==> src/rtl/keypad_scanner.sv <==
// keypad_scanner: 4-row x 3-column keypad scanner, debouncer and key encoder.
// Optional macro KEY_REPEAT_EN adds auto-repeat strobes while a key stays held.

module keypad_scanner #(
   parameter int SCAN_DIV        = 8,
   parameter int DEBOUNCE_CYCLES = 16,
   parameter int REPEAT_CYCLES   = 1024
) (
   input  logic       clock,
   input  logic       reset,
   input  logic [2:0] col_in,
   output logic [3:0] row_out,
   output logic [3:0] key,
   output logic       shift
);

   localparam int DIV_W = $clog2(SCAN_DIV);
   localparam int DB_W  = $clog2(DEBOUNCE_CYCLES + 1);
`ifdef KEY_REPEAT_EN
   localparam int REP_W = $clog2(REPEAT_CYCLES + 1);
`endif

   if (SCAN_DIV < 4 || DEBOUNCE_CYCLES < 2 || REPEAT_CYCLES < 1) begin : g_badParams
      $error("keypad_scanner: parameter out of range");
   end

   typedef enum logic [1:0] {
      SCAN,
      DEBOUNCE,
      EMIT,
      RELEASE
   } state_t;

   state_t            r_state;
   logic [2:0]        r_colMeta;
   logic [2:0]        r_colSync;
   logic [DIV_W-1:0]  r_div;
   logic [DB_W-1:0]   r_dbCnt;
   logic [3:0]        r_row;
   logic [1:0]        r_capRow;
   logic [1:0]        r_capColIdx;
   logic [2:0]        r_capPat;
   logic [3:0]        r_key;
   logic              r_shift;
`ifdef KEY_REPEAT_EN
   logic [REP_W-1:0]  r_repCnt;
`endif

   logic              w_colValid;
   logic [1:0]        w_colIdx;
   logic [1:0]        w_rowIdx;
   logic [3:0]        w_rowNext;
   logic [3:0]        w_code;

   assign row_out    = r_row;
   assign key        = r_key;
   assign shift      = r_shift;
   assign w_rowNext  = {r_row[2:0], r_row[3]};
   assign w_colValid = (r_colSync == 3'b001) || (r_colSync == 3'b010) || (r_colSync == 3'b100);

   always_comb begin
      w_colIdx = 2'd0;
      case (r_colSync)
         3'b010:  w_colIdx = 2'd1;
         3'b100:  w_colIdx = 2'd2;
         default: w_colIdx = 2'd0;
      endcase
   end

   always_comb begin
      w_rowIdx = 2'd0;
      case (r_row)
         4'b0010: w_rowIdx = 2'd1;
         4'b0100: w_rowIdx = 2'd2;
         4'b1000: w_rowIdx = 2'd3;
         default: w_rowIdx = 2'd0;
      endcase
   end

   // Keypad legend: digits encode as themselves, '*' = B, '#' = C, A never emitted.
   always_comb begin
      w_code = 4'hA;
      case ({r_capRow, r_capColIdx})
         4'b00_00: w_code = 4'h1;
         4'b00_01: w_code = 4'h2;
         4'b00_10: w_code = 4'h3;
         4'b01_00: w_code = 4'h4;
         4'b01_01: w_code = 4'h5;
         4'b01_10: w_code = 4'h6;
         4'b10_00: w_code = 4'h7;
         4'b10_01: w_code = 4'h8;
         4'b10_10: w_code = 4'h9;
         4'b11_00: w_code = 4'hB;
         4'b11_01: w_code = 4'h0;
         4'b11_10: w_code = 4'hC;
         default:  w_code = 4'hA;
      endcase
   end

   always_ff @(posedge clock or negedge reset) begin
      if (!reset) begin
         r_state     <= SCAN;
         r_colMeta   <= 3'b000;
         r_colSync   <= 3'b000;
         r_div       <= '0;
         r_dbCnt     <= '0;
         r_row       <= 4'b0001;
         r_capRow    <= 2'd0;
         r_capColIdx <= 2'd0;
         r_capPat    <= 3'b000;
         r_key       <= 4'hA;
         r_shift     <= 1'b0;
`ifdef KEY_REPEAT_EN
         r_repCnt    <= '0;
`endif
      end else begin
         r_colMeta <= col_in;
         r_colSync <= r_colMeta;
         r_shift   <= 1'b0;
         case (r_state)
            SCAN: begin
               if (r_div == DIV_W'(SCAN_DIV - 1)) begin
                  r_div <= '0;
                  if (w_colValid) begin
                     r_capRow    <= w_rowIdx;
                     r_capColIdx <= w_colIdx;
                     r_capPat    <= r_colSync;
                     r_dbCnt     <= '0;
                     r_state     <= DEBOUNCE;
                  end else begin
                     r_row <= w_rowNext;
                  end
               end else begin
                  r_div <= r_div + 1'b1;
               end
            end
            DEBOUNCE: begin
               if (r_colSync == r_capPat) begin
                  if (r_dbCnt == DB_W'(DEBOUNCE_CYCLES - 1)) begin
                     r_dbCnt <= '0;
                     r_state <= EMIT;
                  end else begin
                     r_dbCnt <= r_dbCnt + 1'b1;
                  end
               end else begin
                  r_dbCnt <= '0;
                  r_div   <= '0;
                  r_row   <= w_rowNext;
                  r_state <= SCAN;
               end
            end
            EMIT: begin
               r_key   <= w_code;
               r_shift <= 1'b1;
               r_dbCnt <= '0;
               r_state <= RELEASE;
`ifdef KEY_REPEAT_EN
               r_repCnt <= '0;
`endif
            end
            RELEASE: begin
               // The row stays frozen here, so a second key on another row is invisible.
               if (r_colSync == 3'b000) begin
`ifdef KEY_REPEAT_EN
                  r_repCnt <= '0;
`endif
                  if (r_dbCnt == DB_W'(DEBOUNCE_CYCLES - 1)) begin
                     r_dbCnt <= '0;
                     r_div   <= '0;
                     r_row   <= w_rowNext;
                     r_state <= SCAN;
                  end else begin
                     r_dbCnt <= r_dbCnt + 1'b1;
                  end
               end else begin
                  r_dbCnt <= '0;
`ifdef KEY_REPEAT_EN
                  if (r_colSync == r_capPat) begin
                     if (r_repCnt == REP_W'(REPEAT_CYCLES - 1)) begin
                        r_repCnt <= '0;
                        r_state  <= EMIT;
                     end else begin
                        r_repCnt <= r_repCnt + 1'b1;
                     end
                  end else begin
                     r_repCnt <= '0;
                  end
`else
                  r_state <= RELEASE;
`endif
               end
            end
            default: r_state <= SCAN;
         endcase
      end
   end

endmodule

==> config.mk <==
export PLATFORM = asap7
export DESIGN_NAME = keypad_scanner
export DESIGN_NICKNAME = d
export VERILOG_FILES = /design/src/rtl/keypad_scanner.sv
export SDC_FILE = /design/constraint.sdc
export NUM_CORES = 1
export LEC_CHECK = 0
export ABC_AREA = 1
export BUFFER_PORTS_ARGS = -buffer_cell BUFx2_ASAP7_75t_R
export CAP_MARGIN = 20
export CORE_UTILIZATION = 28
export CORNER = WC
export CTS_CLUSTER_SIZE = 14
export DETAILED_ROUTE_END_ITERATION = 8
export GPL_TIMING_DRIVEN = 1
export SYNTH_ARGS = -nofsm -noshare
export SYNTH_HDL_FRONTEND = slang
export SYNTH_SLANG_ARGS = --single-unit
export TNS_END_PERCENT = 1
==> constraint.sdc <==
# times in ps, capacitances in fF
create_clock -name clock -period 1010 [get_ports clock]
set_input_delay 202 -clock clock [delete_from_list [all_inputs] [get_ports clock]]
set_output_delay 202 -clock clock [all_outputs]
set_load 5 [all_outputs]
==> asap7_excerpts/config.mk <==
# Excerpt of asap7/config.mk
# The design's config.mk overrides what is set with ?=.
export DONT_USE_CELLS          = *x1p*_ASAP7* *xp*_ASAP7*
export DONT_USE_CELLS          += SDF* ICG*
export MIN_ROUTING_LAYER       ?= M2
export MIN_CLK_ROUTING_LAYER   ?= M4
export MAX_ROUTING_LAYER       ?= M7
==> asap7_excerpts/tech.lef <==
# Excerpt of asap7/lef/asap7_tech_1x_201209.lef
LAYER M2
  TYPE ROUTING ;
  DIRECTION HORIZONTAL ;
  WIDTH 0.018 ;
  PITCH 0.045 0.036 ;
END M2
LAYER M3
  TYPE ROUTING ;
  DIRECTION VERTICAL ;
  PITCH 0.036 ;
  WIDTH 0.018 ;
END M3
LAYER M4
  TYPE ROUTING ;
  DIRECTION HORIZONTAL ;
  PITCH 0.048 ;
  WIDTH 0.024 ;
END M4
LAYER M5
  TYPE ROUTING ;
  DIRECTION VERTICAL ;
  PITCH 0.048 ;
  WIDTH 0.024 ;
END M5
LAYER M6
  TYPE ROUTING ;
  DIRECTION HORIZONTAL ;
  PITCH 0.064 ;
  WIDTH 0.032 ;
END M6
LAYER M7
  TYPE ROUTING ;
  DIRECTION VERTICAL ;
  PITCH 0.064 ;
  WIDTH 0.032 ;
  TYPE ROUTING ;
  DIRECTION VERTICAL ;
END M7
# Excerpt of asap7/lef/asap7sc7p5t_28_R_1x_220121a.lef
SITE asap7sc7p5t
  CLASS CORE ;
  SIZE 0.054 BY 0.270 ;
END asap7sc7p5t
==> asap7_excerpts/setRC.tcl <==
# Excerpt of asap7/setRC.tcl
# Resistance in kohm and capacitance in fF, per um of wire. Final timing uses extracted values instead.
set_layer_rc -layer M2 -resistance 4.62311E-02 -capacitance 1.84542E-01
set_layer_rc -layer M3 -resistance 3.63251E-02 -capacitance 1.53955E-01
set_layer_rc -layer M4 -resistance 2.03083E-02 -capacitance 1.89434E-01
set_layer_rc -layer M5 -resistance 1.93005E-02 -capacitance 1.71593E-01
set_layer_rc -layer M6 -resistance 1.18619E-02 -capacitance 1.76146E-01
set_layer_rc -layer M7 -resistance 1.25311E-02 -capacitance 1.47030E-01
set_wire_rc -signal -resistance 3.23151E-02 -capacitance 1.73323E-01
set_wire_rc -clock -resistance 5.13971E-02 -capacitance 1.44549E-01
==> asap7_excerpts/cells.lib <==
/* An excerpt, not the whole library; the values are those that the flow read. Cells: for some kinds
   of gate, the type with the most total area after synthesis (run 1). It also covers part of the
   worst setup path after layout (run 1). Delay tables are given for some arcs of that path. Units
   and nominal conditions, the same in each file, are given once. Other cells, attributes and tables
   are omitted. */
/* asap7/lib/NLDM/asap7sc7p5t_INVBUF_RVT_SS_nldm_220122.lib.gz */
library (asap7sc7p5t_INVBUF_RVT_SS_nldm_211120) {
  delay_model : table_lookup;
  capacitive_load_unit (1,ff);
  leakage_power_unit : "1pW";
  time_unit : "1ps";
  voltage_unit : "1V";
  input_threshold_pct_fall : 50;
  input_threshold_pct_rise : 50;
  nom_temperature : 100;
  nom_voltage : 0.63;
  output_threshold_pct_fall : 50;
  output_threshold_pct_rise : 50;
  slew_lower_threshold_pct_fall : 10;
  slew_lower_threshold_pct_rise : 10;
  slew_upper_threshold_pct_fall : 90;
  slew_upper_threshold_pct_rise : 90;
  operating_conditions (PVT_0P63V_100C) {
    process : 1;
    temperature : 100;
    voltage : 0.63;
  }
  lu_table_template (delay_template_7x7_x1) {
    variable_1 : input_net_transition;
    variable_2 : total_output_net_capacitance;
  }
  cell (BUFx2_ASAP7_75t_R) {
    area : 0.0729;
    pin (Y) {
      direction : output;
      function : "A";
      timing () {
        related_pin : "A";
        timing_sense : positive_unate;
        timing_type : combinational;
        cell_rise (delay_template_7x7_x1) {
          index_1 ("5, 10, 20, 40, 80, 160, 320");
          index_2 ("1.44, 2.88, 5.76, 11.52, 23.04, 46.08, 92.16");
          values ( \
            "24.4071, 29.7048, 39.3654, 58.0474, 95.0163, 168.819, 316.285", \
            "26.3042, 31.6256, 41.1868, 59.9505, 96.839, 170.67, 318.201", \
            "29.897, 35.1704, 44.8399, 63.53, 100.531, 174.337, 321.807", \
            "36.702, 41.9959, 51.6744, 70.2806, 107.291, 181.112, 328.579", \
            "46.8935, 52.3365, 62.1418, 80.8792, 117.768, 191.583, 339.081", \
            "60.9308, 66.7068, 76.5867, 95.437, 132.318, 205.994, 353.48", \
            "79.8397, 86.3696, 96.8407, 115.442, 152.355, 226.391, 373.977" \
          );
        }
      }
    }
    pin (A) {
      direction : input;
      capacitance : 0.5065;
    }
  }
  cell (INVx2_ASAP7_75t_R) {
    area : 0.05832;
    pin (Y) {
      direction : output;
      function : "!A";
      timing () {
        related_pin : "A";
        timing_sense : negative_unate;
        timing_type : combinational;
        cell_rise (delay_template_7x7_x1) {
          index_1 ("5, 10, 20, 40, 80, 160, 320");
          index_2 ("1.44, 2.88, 5.76, 11.52, 23.04, 46.08, 92.16");
          values ( \
            "9.24584, 13.9292, 23.2217, 41.7422, 78.5059, 152.194, 299.513", \
            "10.9434, 15.7006, 24.985, 43.476, 80.2601, 153.899, 301.223", \
            "14.43, 19.3887, 28.6687, 47.0249, 83.9176, 157.628, 304.745", \
            "19.1038, 26.0429, 36.1645, 54.5015, 91.3986, 164.954, 312.827", \
            "25.2373, 34.8508, 49.1032, 69.9361, 106.631, 179.957, 326.987", \
            "33.0349, 46.119, 65.9546, 95.3076, 137.415, 210.504, 357.275", \
            "42.7588, 60.8245, 88.3944, 128.872, 187.182, 271.311, 419" \
          );
        }
      }
    }
    pin (A) {
      direction : input;
      capacitance : 1.10936;
    }
  }
}
/* asap7/lib/NLDM/asap7sc7p5t_OA_RVT_SS_nldm_211120.lib.gz */
library (asap7sc7p5t_OA_RVT_SS_nldm_211120) {
  cell (OAI21x1_ASAP7_75t_R) {
    area : 0.11664;
    leakage_power () {
      value : 1909.21;
    }
    pin (Y) {
      direction : output;
      function : "(!A1 * !A2) + (!B)";
    }
    pin (A1) {
      direction : input;
      capacitance : 1.02824;
    }
    pin (A2) {
      direction : input;
      capacitance : 0.874367;
    }
    pin (B) {
      direction : input;
      capacitance : 1.16756;
    }
  }
}
/* asap7/lib/NLDM/asap7sc7p5t_SEQ_RVT_SS_nldm_220123.lib */
library (asap7sc7p5t_SEQ_RVT_SS_nldm_220123) {
  lu_table_template (delay_template_7x7) {
    variable_1 : input_net_transition;
    variable_2 : total_output_net_capacitance;
  }
  cell (DFFASRHQNx1_ASAP7_75t_R) {
    area : 0.37908;
    leakage_power () {
      value : 4004.39;
    }
    pin (QN) {
      direction : output;
      function : "IQN";
      timing () {
        related_pin : "CLK";
        timing_sense : non_unate;
        timing_type : rising_edge;
        cell_fall (delay_template_7x7) {
          index_1 ("5, 10, 20, 40, 80, 160, 320");
          index_2 ("0.72, 1.44, 2.88, 5.76, 11.52, 23.04, 46.08");
          values ( \
            "80.3453, 89.6984, 103.894, 124.444, 157.11, 215.258, 327.35", \
            "82.1774, 91.5516, 105.75, 126.286, 158.988, 217.08, 329.112", \
            "85.879, 95.2297, 109.433, 129.978, 162.66, 220.817, 332.963", \
            "92.7843, 102.134, 116.347, 136.878, 169.595, 227.733, 339.94", \
            "103.8, 113.186, 127.4, 147.952, 180.674, 238.76, 350.848", \
            "119.48, 128.851, 143.06, 163.615, 196.357, 254.443, 366.515", \
            "141.763, 151.05, 165.217, 185.76, 218.484, 276.574, 388.898" \
          );
        }
      }
    }
    pin (CLK) {
      direction : input;
      capacitance : 0.433982;
    }
    pin (D) {
      direction : input;
      capacitance : 0.527811;
    }
    pin (RESETN) {
      direction : input;
      capacitance : 0.704025;
    }
    pin (SETN) {
      direction : input;
      capacitance : 1.02641;
    }
    ff (IQN,IQNN) {
      clear : "!SETN";
      clocked_on : "CLK";
      next_state : "!D";
      preset : "!RESETN";
    }
  }
}
/* asap7/lib/NLDM/asap7sc7p5t_SIMPLE_RVT_SS_nldm_211120.lib.gz */
library (asap7sc7p5t_SIMPLE_RVT_SS_nldm_211120) {
  cell (NAND2x2_ASAP7_75t_R) {
    area : 0.1458;
    leakage_power () {
      value : 2039.79;
    }
    pin (Y) {
      direction : output;
      function : "(!A) + (!B)";
    }
    pin (A) {
      direction : input;
      capacitance : 1.79122;
    }
    pin (B) {
      direction : input;
      capacitance : 1.91095;
    }
  }
}
---- After elaboration in Yosys (flattened, before gate mapping) ----
Memories as Yosys holds them, arrays and structs flattened. A register that Yosys moved wholly into a read port is not among the register bits.
Index checks and enable logic that the tools add are counted.
word-level totals
  register bits after elaboration ......... 28
  bits in read-only memories .............. 64
  input bits .............................. 5
  output and inout bits ................... 9
  word-level logic and storage cells ...... 71
  memories ................................ 1
memories
  memory            depth  width  rd ports  clocked after Yosys merged registers in  write ports  line  source
  (name not given)  16     4      1         1                                        0            83    case ({r_capRow, r_capColIdx})
cells by class
  $add $sub $neg .......................... 2
  equal/unequal tests ..................... 20
  muxes and demuxes ....................... 27
  reductions and logical operators ........ 11
operators by type and width
  cell                                                             count
  5-bit 2-to-1 mux                                                 5
  4-bit 2-to-1 mux                                                 5
  5-bit case mux with 4 select lines                               1
  2-bit 2-to-1 mux                                                 6
  3-bit 2-to-1 mux                                                 4
  2-bit != test, second input constant                             6
  4-bit case mux with 3 select lines                               1
  3-bit case mux with 3 select lines                               1
  2-bit case mux with 4 select lines                               1
  4-bit AND reduction                                              2
  3-bit == test, second input constant                             2
  3-bit != test, second input constant                             2
  2-bit case mux with 3 select lines                               1
  6-bit AND reduction                                              1
  5-bit by 1-bit adder with 5-bit output, second input constant    1
  5-bit by 4-bit == test with 1-bit output, second input constant  1
  2-bit == test, second input constant                             2
  4-bit by 2-bit == test with 1-bit output, second input constant  1
  4-bit by 3-bit == test with 1-bit output, second input constant  1
  4-bit == test, second input constant                             1
  2-bit case mux with 2 select lines                               1
  3-bit by 1-bit adder with 3-bit output, second input constant    1
  3-bit by 1-bit == test with 1-bit output, second input constant  1
  3-bit by 2-bit == test with 1-bit output, second input constant  1
  10 further kinds                                                 11

---- Depth between registers and ports, before layout ----
Gate-level depths: netlist (run 1).
  depth after elaboration ................. 6
  mapped depth ............................ 9

---- Worst setup path before layout (run 1) ----
OpenSTA, ideal clock, no wires.
  path type ............................... reg-to-reg
  start point ............................. register r_colSync[0]
  end point ............................... register r_dbCnt[0]
  arrival time ............................ 356.2 ps
  data required time ...................... 973.8 ps
  path slack .............................. 617.6 ps
  cell stages (with the launch flop) ...... 9
  path buffers ............................ 0
  clock period less this slack ............ 392.4 ps
  path through ............................ DFFASRHQNx1 INVx4 NOR2x1 OAI21x1 INVx2 OAI21x1 NAND2x2 OR2x2 NAND2x2
on the way
  cells in the longest elaborated chain, start to end .. 5
  elaborated cells on any way between the ends .. 12
RTL lines
  what                                                                                                         line  source
  start, declared                                                                                              36    logic [2:0] r_colSync;
  start signal, assigned                                                                                       118   r_colSync <= r_colMeta;
  3-bit by 1-bit == test with 1-bit output / 3-bit by 2-bit == test with 1-bit output (equally long branches)  59    assign w_colValid = (r_colSync == 3'b001) || (r_colSync == 3'b010) || (r_colSync == 3'b100);
  1-bit logical OR (2 in a row)                                                                                59
  2-bit != test (no line)                                                                                      n/a
  2-bit AND reduction (no line)                                                                                n/a
  end signal, assigned                                                                                         143   r_dbCnt <= r_dbCnt + 1'b1;
  end signal, assigned                                                                                         173   r_dbCnt <= r_dbCnt + 1'b1;
  end, declared                                                                                                38    logic [DB_W-1:0] r_dbCnt;
Parallel ways exist; a longest one is shown, timed or not.
A chain may end at the register's enable or synchronous reset.

---- Final worst setup path (run 1) ----
  start point ............................. register r_row[3] (netlist: row_out[3])
  end point ............................... output port row_out[3]
RTL lines
  what                    line  source
  start, declared         39    logic [3:0] r_row;
  start signal, assigned  131   r_row <= w_rowNext;
  start signal, assigned  148   r_row <= w_rowNext;
  start signal, assigned  170   r_row <= w_rowNext;
  end, declared           12    output logic [3:0] row_out,
No word-level cell between the ends.

---- Cells and area after synthesis (run 1), for the excerpt's cell types ----
cells by type
  cell                           count  area (sq um)
  DFFASRHQNx1                    32     12.131
  OAI21x1                        22     2.566
  NAND2x2                        10     1.458
  INVx2                          7      0.408
  BUFx2                          3      0.219
  types not in the excerpt (22)  112    10.964
  total                          186    27.746

---- Worst setup path after layout (run 1), arc by arc ----
With extracted wires. A load is pins plus wire; the timer also models wire resistance, so a delay can differ from the table's value at that load.
launch
  path type ............................... reg-to-output
  clock arrival at the launching flip-flop .. 74.5 ps
arcs
  cell         pins       edges         input wire delay (ps)  input slew (ps)  fanout  load (fF)  arc delay (ps)  output arrival (ps)
  DFFASRHQNx1  CLK to QN  rise to fall  0.0                    46.8             3       2.44       113.8           188.2
  INVx2        A to Y     fall to rise  0.2                    56.2             5       4.57       36.2            224.6
  BUFx2        A to Y     rise to rise  0.9                    47.5             1       5.17       51.3            276.8
end of the path
  arrival time ............................ 277.5 ps
  data required time ...................... 808.0 ps
  path slack .............................. 530.5 ps

==> out/metrics.csv, run 1 <==
metric;value;unit
p_total;0.0998;mW
synthArstFlopShare;100;%
die_h;12.0;um
p_leak;326;nW
grt_pass1_vias;1530;
crit_chain;INVx2, BUFx2;
slew_headroom;58.1;%
cap_violations;0;
path_clk_slew;47;ps
crit_arrival;277;ps
port_buffers;13;
rsz0062_at_grt;no;
drcViolationCount;0;
synth_cell_types;27;
mostFrequentLayoutCells;DFFASRHQNx1, TIEHIx1, INVx1;
synth_area_per_cell;0.149;um^2
ys_warn_count;1;
powerDensity;3050;nW/um^2
max_freq;2.09;GHz
clk_latency;76;ps
fin_util;34.0;%
drt_iter0_markers;3;
num_rows;36;
rrSetupSlack;584;ps
critical_path.top_delay_family;flip-flops;
worst_clock_skew;8.34;ps
avgRoutedWirePerCell;1.30;um
worstPathMaxFanout;5;
dr_wl_m4;24;um
antenna_cells;0;
routabilityCongestion;0.510;
finalSetupViolCount;0;
cp_data_required_time;808;ps
overflow;0;
ios;14;
startpoint_type;register;
grt_max_degree;21;
chipWidth;12.0;um
place_ws;585;ps
outcome;complete, no violations;
clock_sinks;32;
worst_pin_slew;134;ps
syn_inst;186;
dieArea;143;um^2
grt_pass1_wl;690;um
cts_buffers;5;
synth_top_area_share;43.7;%
post_cts_resized;0;
min_period;479;ps
clk_path_buf_depth;2;
dominantRegCellSynth;DFFASRHQNx1;
ant_nets;0;
setup_ws;531;ps
max_stage_delay;114;ps
dp_hpwl;324;um
postCtsHoldBufs;0;
wl;400;um
start_util;28.9;%
dr_wl_m3;200;um
syn-cell-area;27.7;um^2
syn2layout_area_growth;17.8;%
cts_tree;built;
htreeDepth;2;
timing.final.crit_share;47.5;%
finalHoldViolations;0;
whs;59.4;ps
r2r_cells;7;
irDropWorstVdd;753;uV
root_buffer;BUFx2;
crit_buf_inv;2;
ys_top_cells_by_area;DFFASRHQNx1, OAI21x1, NAND2x2;
slew_violations;0;
viasPerCell;5.10;
cp_slowest_cell;DFFASRHQNx1;
grt.total_usage;3.87;%
final_nets;239;
cts_setup_buffers;0;
core-area;96.1;um^2
crit_path_end_kind;output pin;
hp-class;reg2reg;
ys_ff_latch;32;
whs_path_depth;1;
num_vias;1566;
firstDrtPassIters;2;
yosysTopAreaCell;DFFASRHQNx1;
wl_m2;164;um
crit_type;reg2out;
drive_gt1_share;31.1;%
crit_cells;2;
seq_area_frac_synth;43.7;%
setup_tns;0;ps
==> cell type report <==
cell class	instances	area [um^2]
clock buffer	8	0.948
fill	479	63.4
inverter	34	1.69
multi-input combinational	115	13.4
sequential	32	12.1
tap	72	2.10
tie	32	1.40
timing repair buffer	14	1.02
==> logic make-up after synthesis <==
logic type | after synthesis | share of synthesized area, %
and+or+nand+nor | 64 | 25.5
AOI/OAI and AO/OA | 41 | 17.0
buffers and inverters | 38 | 7.83
DFF | 32 | 43.7
xor gates and xnor gates | 10 | 5.78
other | 1 | 0.158
==> worst paths after layout <==
| kind | from | endpoint |
|---|---|---|
| max reg2reg | r_colSync[1] | r_capColIdx[0] |
| min in group asynchronous | reset | shift |
| min reg2reg | r_colMeta[1] | r_colSync[1] |
| min | r_colMeta[1] | r_colSync[1] |
| max in group asynchronous | reset | row_out[0] |
| max | row_out[3] | row_out[3] |
==> flip-flops by register name (all words and copies together), names as in the netlist, 3 cells and up <==
register / cells
r_colSync: 3
r_div: 3
key: 4
row_out: 4
r_capPat: 3
r_dbCnt: 5
r_colMeta: 3
==> per-layer routing <==
metal  vias to the layer above  track usage (%)  part of all wire, %
M6                           0                0                    0
M1                         646                -                    -
M4                           7             1.35                  6.0
M2                         869             8.48                   41
M7                           -                0                    0
M5                           0             1.55                  2.8
M3                          44             7.65                   50
==> Yosys cell counts, drive strengths merged (4+ instances only) <==
master and instances:
NAND3 8, NOR2 16, NAND2 25, AND2 6, OA21 6, XNOR2 4
OR3 6, BUF 4, XOR2 6, OAI21 22, DFFASRHQN 32, INV 34
==> per-stage QoR <==
step | area [um^2] | std cells
5_1_grt | 32.7 | 307
6_report | 32.7 | 307
3_3_place_gp | 31.7 | 299
2_1_floorplan | 29.1 | 217
4_1_cts | 32.7 | 307
3_5_place_dp | 31.7 | 299
==> where the power goes <==
part           switching [mW]  internal [mW]  leakage, nW
clock network         0.00990         0.0130         16.5
registers             0.00735         0.0299         66.5
logic                  0.0222         0.0171          243
total                  0.0395         0.0600          326
(Power assumes the default switching activity.)
==> inputs of run 2 (changes only) <==
ABC_AREA = 0   (was 1)
clock period = 490 ps   (was 1010 ps; I/O delays follow)
==> run 2 against run 1 <==
Count of clock-buffer cells in the layout is 1 lower. Die area is 11% lower. Global-route usage is 0.16 points lower. Sequential share of layout area is 5.4 points higher.
==> out/metrics.csv, run 2 <==
metric;value;unit;change
firstDrtPassIters;2;;unchanged
ys_top_cells_by_area;DFFASRHQNx1, AO21x1, INVx1;;was DFFASRHQNx1, OAI21x1, NAND2x2
overflow;0;;unchanged
grt.total_usage;3.72;%;was 3.87%
whs;19.1;ps;was 59.4 ps
p_sw;0.0657;mW;was 0.0395 mW
ios;14;;unchanged
clk_latency;73;ps;was 76 ps
dp_hpwl;275;um;was 324 um
die_h;11.3;um;was 12.0 um
p_total;0.179;mW;was 0.0998 mW
cap_violations;0;;unchanged
cp_slowest_cell;DFFASRHQNx1;;unchanged
root_buffer;BUFx2;;unchanged
viasPerCell;5.47;;was 5.10
wl;354;um;was 400 um
worstPathMaxFanout;8;;was 5
clock_sinks;32;;unchanged
cts_buffers;5;;unchanged
synth_commonest_cells;DFFASRHQNx1, INVx1, AO21x1;;was DFFASRHQNx1, INVx1, OAI21x1
synthArstFlopShare;100;%;unchanged
rsz0062_at_grt;no;;unchanged
drive_gt1_share;24.3;%;was 31.1%
htreeDepth;2;;unchanged
grt_pass1_wl;608;um;was 690 um
final_nets;215;;was 239
slew_headroom;54.7;%;was 58.1%
pwr-share-comb;36.2;%;was 39.7%
cts_tree;built;;unchanged
slew_violations;0;;unchanged
final.fill_count;427;;was 479
synth_top_area_share;50.0;%;was 43.7%
place_area;27.9;um^2;was 31.7 um^2
hp-class;in2reg;;was reg2reg
start_util;28.6;%;was 28.9%
cts_setup_buffers;0;;unchanged
avgRoutedWirePerCell;1.27;um;was 1.30 um
p_clk_share;19.4;%;was 23.0%
largest_register_ffs;5;;unchanged
synth_area_per_cell;0.148;um^2;was 0.149 um^2
fin_cells;278;;was 307
yosysMostFrequentCell;DFFASRHQNx1;;unchanged
ys_ff_latch;32;;unchanged
num_rows;34;;was 36
design_area;28.5;um^2;was 32.7 um^2
dominantRegCellSynth;DFFASRHQNx1;;unchanged
numPlacedInstances;271;;was 299
p_seq_share;44.4;%;was 37.4%
crit_arrival;486;ps;was 277 ps
p_leak;263;nW;was 326 nW
p_int;0.113;mW;was 0.0600 mW
ant_nets;0;;unchanged
finalSetupViolCount;0;;unchanged
yosysTopAreaCell;DFFASRHQNx1;;unchanged
timing.final.crit_share;90.5;%;
max_freq;2.26;GHz;
port_buffers;13;;unchanged
crit_type;reg2reg;;was reg2out
setup_tns;0;ps;unchanged
grt_max_degree;18;;was 21
seq_area_frac_synth;50.0;%;was 43.7%
synth_cell_types;30;;was 27
postCtsHoldBufs;0;;unchanged
grt_pass1_vias;1383;;was 1530
ys_warn_count;1;;unchanged
core-area;84.8;um^2;was 96.1 um^2
outcome;complete, no violations;;unchanged
chipWidth;11.3;um;was 12.0 um
routabilityCongestion;0.534;;was 0.510
max_stage_delay;139;ps;was 114 ps
swShare;36.8;%;was 39.6%
syn2layout_area_growth;17.7;%;was 17.8%
irDropWorstVdd;1430;uV;was 753 uV
finalHoldViolations;0;;unchanged
num_vias;1522;;was 1566
syn_inst;164;;was 186
drcViolationCount;0;;unchanged
mostFrequentLayoutCells;DFFASRHQNx1, TIEHIx1, INVx1;;unchanged
crit_chain;XOR2x2, OR5x1, NAND2x1, AND3x1, AO21x2;;was INVx2, BUFx2
path_clk_slew;43;ps;was 47 ps
worst_clock_skew;7.95;ps;was 8.34 ps
post_cts_resized;0;;unchanged
drt_iter0_markers;15;;was 3
clk_path_buf_depth;2;;unchanged
startpoint_type;register;;unchanged
dieArea;128;um^2;was 143 um^2
regMostFlops;r_dbCnt;;unchanged
syn-cell-area;24.3;um^2;was 27.7 um^2
worst_pin_slew;145;ps;was 134 ps
powerDensity;6260;nW/um^2;was 3050 nW/um^2
min_period;443;ps;
antenna_cells;0;;unchanged
crit_path_end_kind;register;;was output pin
cp_data_required_time;533;ps;was 808 ps
==> run 2: final cells by class <==
class,count,area (um^2),share of cell area (%)
flip-flops and latches,32,12.1,42.5
clock buffers,7,0.642,2.25
tie cells,32,1.40,4.90
multi-input cells,96,10.1,35.3
repair buffers,15,1.09,3.83
inverters,28,1.22,4.29
well taps,68,1.98,6.95
==> run 2: power groups by stage <==
| stage | Sequential, mW | Clock [mW] | Combinational [mW] |
|---|---|---|---|
| 2_1_floorplan | 0.0772 | 0 | 0.0611 |
| 3_3_place_gp | 0.0810 | 0 | 0.0643 |
| 3_5_place_dp | 0.0811 | 0 | 0.0650 |
| 4_1_cts | 0.0796 | 0.0358 | 0.0650 |
| 5_1_grt | 0.0807 | 0.0373 | 0.0685 |
| 6_report | 0.0794 | 0.0347 | 0.0646 |
==> run 2: final timing paths <==
path	cells past startpoint	startpoint	slack, ps	end
min in group asynchronous	1	reset	29	r_capRow[1]
min reg2reg	1	r_colMeta[0]	66	r_colSync[0]
max reg2reg	5	r_colSync[1]	47	r_dbCnt[3]
max	5	r_colSync[1]	47	r_dbCnt[3]
max in group asynchronous	2	reset	325	r_state[1]
min	1	col_in[2]	19	r_colMeta[2]
==> run 2: critical path, delay by kind of cell, from the launching register on <==
family | cells | cell delay, ps
AND/OR/NAND/NOR | 3 | 187
flip-flops | 1 | 139
XOR/XNOR | 1 | 62
AO/OA/AOI/OAI | 1 | 24
==> run 2: logic make-up (layout without fill, tap and decap cells) <==
group	after synthesis	in the layout	synth area share (%)
compound gates	50	50	21.2
simple gates	40	40	16.3
buf+inv	35	50	8.29
flops	32	32	50.0
xor+xnor	6	6	4.03
other cells	1	32	0.180
==> run 2: per-layer routing <==
metal | GRT usage, % | vias to the layer above | wire, um
M1 | - | 602 | -
M2 | 8.67 | 861 | 156
M3 | 6.85 | 49 | 164
M4 | 1.73 | 10 | 27
M5 | 1.10 | 0 | 6
M6 | 0 | 0 | 0
M7 | 0 | - | 0
==> run 2: stage by stage <==
stage | setup WS [ps] | utilization, %
detailed placement | 58.0 | 32.9
global placement | 61.9 | 32.9
floorplan | 84.3 | -
CTS | 47.4 | 33.7
global route | 33.3 | 33.7
finish | 46.7 | 33.7
==> inputs of run 3 (changes only) <==
CORE_UTILIZATION = 55   (was 28)
PLACE_DENSITY = 0.77   (was default)
==> run 3 against run 2 <==
Critical path depth unchanged. Clock power increased by 34%. Worst hold slack got worse by 3.9 ps. Sequential cell count unchanged. Core utilization increased by 33 points. Critical path type unchanged.
==> out/metrics.csv, run 3 (synthesized netlist as in run 2, its figures left out) <==
metric;value;unit;change
timing.final.crit_share;89.7;%;was 90.5%
cts_setup_buffers;0;;unchanged
finalHoldViolations;0;;unchanged
postCtsHoldBufs;0;;unchanged
core-area;42.7;um^2;was 84.8 um^2
p_seq_share;41.7;%;was 44.4%
num_vias;1544;;was 1522
dp_hpwl;267;um;was 275 um
cts_buffers;5;;unchanged
firstDrtPassIters;2;;unchanged
ant_nets;0;;unchanged
slew_headroom;32.9;%;was 54.7%
viasPerCell;5.96;;was 5.47
root_buffer;BUFx2;;unchanged
path_clk_slew;46;ps;was 43 ps
p_int;0.123;mW;was 0.113 mW
whs;15.3;ps;was 19.1 ps
chipWidth;8.64;um;was 11.3 um
max_freq;2.27;GHz;was 2.26 GHz
worst_clock_skew;7.79;ps;was 7.95 ps
rsz0062_at_grt;no;;unchanged
p_clk_share;24.3;%;was 19.4%
regMostFlops;r_dbCnt;;unchanged
antenna_cells;0;;unchanged
outcome;complete, no violations;;unchanged
clk_latency;75;ps;was 73 ps
overflow;0;;unchanged
min_period;440;ps;was 443 ps
avgRoutedWirePerCell;1.31;um;was 1.27 um
startpoint_type;register;;unchanged
num_rows;24;;was 34
post_cts_resized;0;;unchanged
p_leak;269;nW;was 263 nW
p_sw;0.0675;mW;was 0.0657 mW
die_h;8.64;um;was 11.3 um
pwr-share-comb;33.9;%;was 36.2%
final.fill_count;215;;was 427
drcViolationCount;0;;unchanged
mostFrequentLayoutCells;DFFASRHQNx1, TIEHIx1, INVx1;;unchanged
port_buffers;13;;unchanged
cts_tree;built;;unchanged
hp-class;in2reg;;unchanged
finalSetupViolCount;0;;unchanged
worst_pin_slew;215;ps;was 145 ps
swShare;35.3;%;was 36.8%
crit_type;reg2reg;;unchanged
ios;14;;unchanged
setup_tns;0;ps;unchanged
dieArea;74.7;um^2;was 128 um^2
start_util;56.8;%;was 28.6%
worstPathMaxFanout;9;;was 8
crit_arrival;485;ps;was 486 ps
grt_pass1_vias;1413;;was 1383
drive_gt1_share;24.6;%;was 24.3%
htreeDepth;2;;unchanged
clk_path_buf_depth;2;;unchanged
irDropWorstVdd;1580;uV;was 1430 uV
clock_sinks;32;;unchanged
slew_violations;0;;unchanged
syn2layout_area_growth;16.5;%;was 17.7%
cp_data_required_time;536;ps;was 533 ps
grt_max_degree;33;;was 18
drt_iter0_markers;31;;was 15
crit_path_end_kind;register;;unchanged
largest_register_ffs;5;;unchanged
grt_pass1_wl;579;um;was 608 um
wl;339;um;was 354 um
routabilityCongestion;0.498;;was 0.534
grt.total_usage;6.01;%;was 3.72%
cap_violations;0;;unchanged
final_nets;215;;unchanged
powerDensity;6750;nW/um^2;was 6260 nW/um^2
run 3: cell count changes in the layout (fill, tap and decap cells not counted):
cell,before,now
BUFx10,1,2
BUFx2,21,20
BUFx8,0,1
run 3: per-stage QoR:
stage          power, mW  instance area, um^2  std cells  utilization (%)  setup WS (ps)
2_1_floorplan      0.138                 25.6        195                -           84.3
3_3_place_gp       0.144                 27.3        251             64.0           65.2
3_5_place_dp       0.146                 27.3        251             64.0           61.4
4_1_cts            0.192                 28.3        259             66.2           51.3
5_1_grt            0.198                 28.3        259             66.2           40.1
6_report           0.191                 28.3        259             66.2           50.3
run 3: critical path, cell delays in order (launching register included):
cell	delay, ps
DFFASRHQNx1	143
XOR2x1	55
OR5x1	84
OA21x2	53
NAND2x2	35
OA21x2	37
run 3: worst paths after layout:
path / start / to / slack (ps) / cells past startpoint
min in group asynchronous: reset / shift / 54 / 1
min reg2reg: r_colMeta[2] / r_colSync[2] / 67 / 1
max reg2reg: r_colSync[0] / row_out[1] / 50 / 5
max in group asynchronous: reset / row_out[0] / 330 / 1
max: r_colSync[0] / row_out[1] / 50 / 5
min: col_in[2] / r_colMeta[2] / 15 / 1
run 3: final cells by class:
cell class                      instances  area, um^2  area share, %
Tap cell                               48        1.40           4.95
Sequential cell                        32        12.1           42.9
Inverter                               28        1.22           4.33
Multi-Input combinational cell         96        10.1           35.6
Timing Repair Buffer                   15        1.09           3.87
Tie cell                               32        1.40           4.95
Clock buffer                            8       0.948           3.35
run 3: power groups by stage:
stage | registers, mW | clock network (mW) | logic, mW
3_3_place_gp | 0.0807 | 0 | 0.0632
5_1_grt | 0.0810 | 0.0486 | 0.0680
6_report | 0.0797 | 0.0465 | 0.0648
4_1_cts | 0.0798 | 0.0469 | 0.0648
3_5_place_dp | 0.0814 | 0 | 0.0646
2_1_floorplan | 0.0772 | 0 | 0.0611
run 3: layer usage:
layer / wire length, um / vias up / part of all wire, % / track usage [%]
M5: 7 / 0 / 2.1 / 2.00
M2: 122 / 858 / 36 / 11.8
M7: 0 / - / 0 / 0
M4: 31 / 11 / 9.1 / 2.61
M1: - / 604 / - / -
M6: 0 / 0 / 0 / 0
M3: 178 / 71 / 53 / 12.8
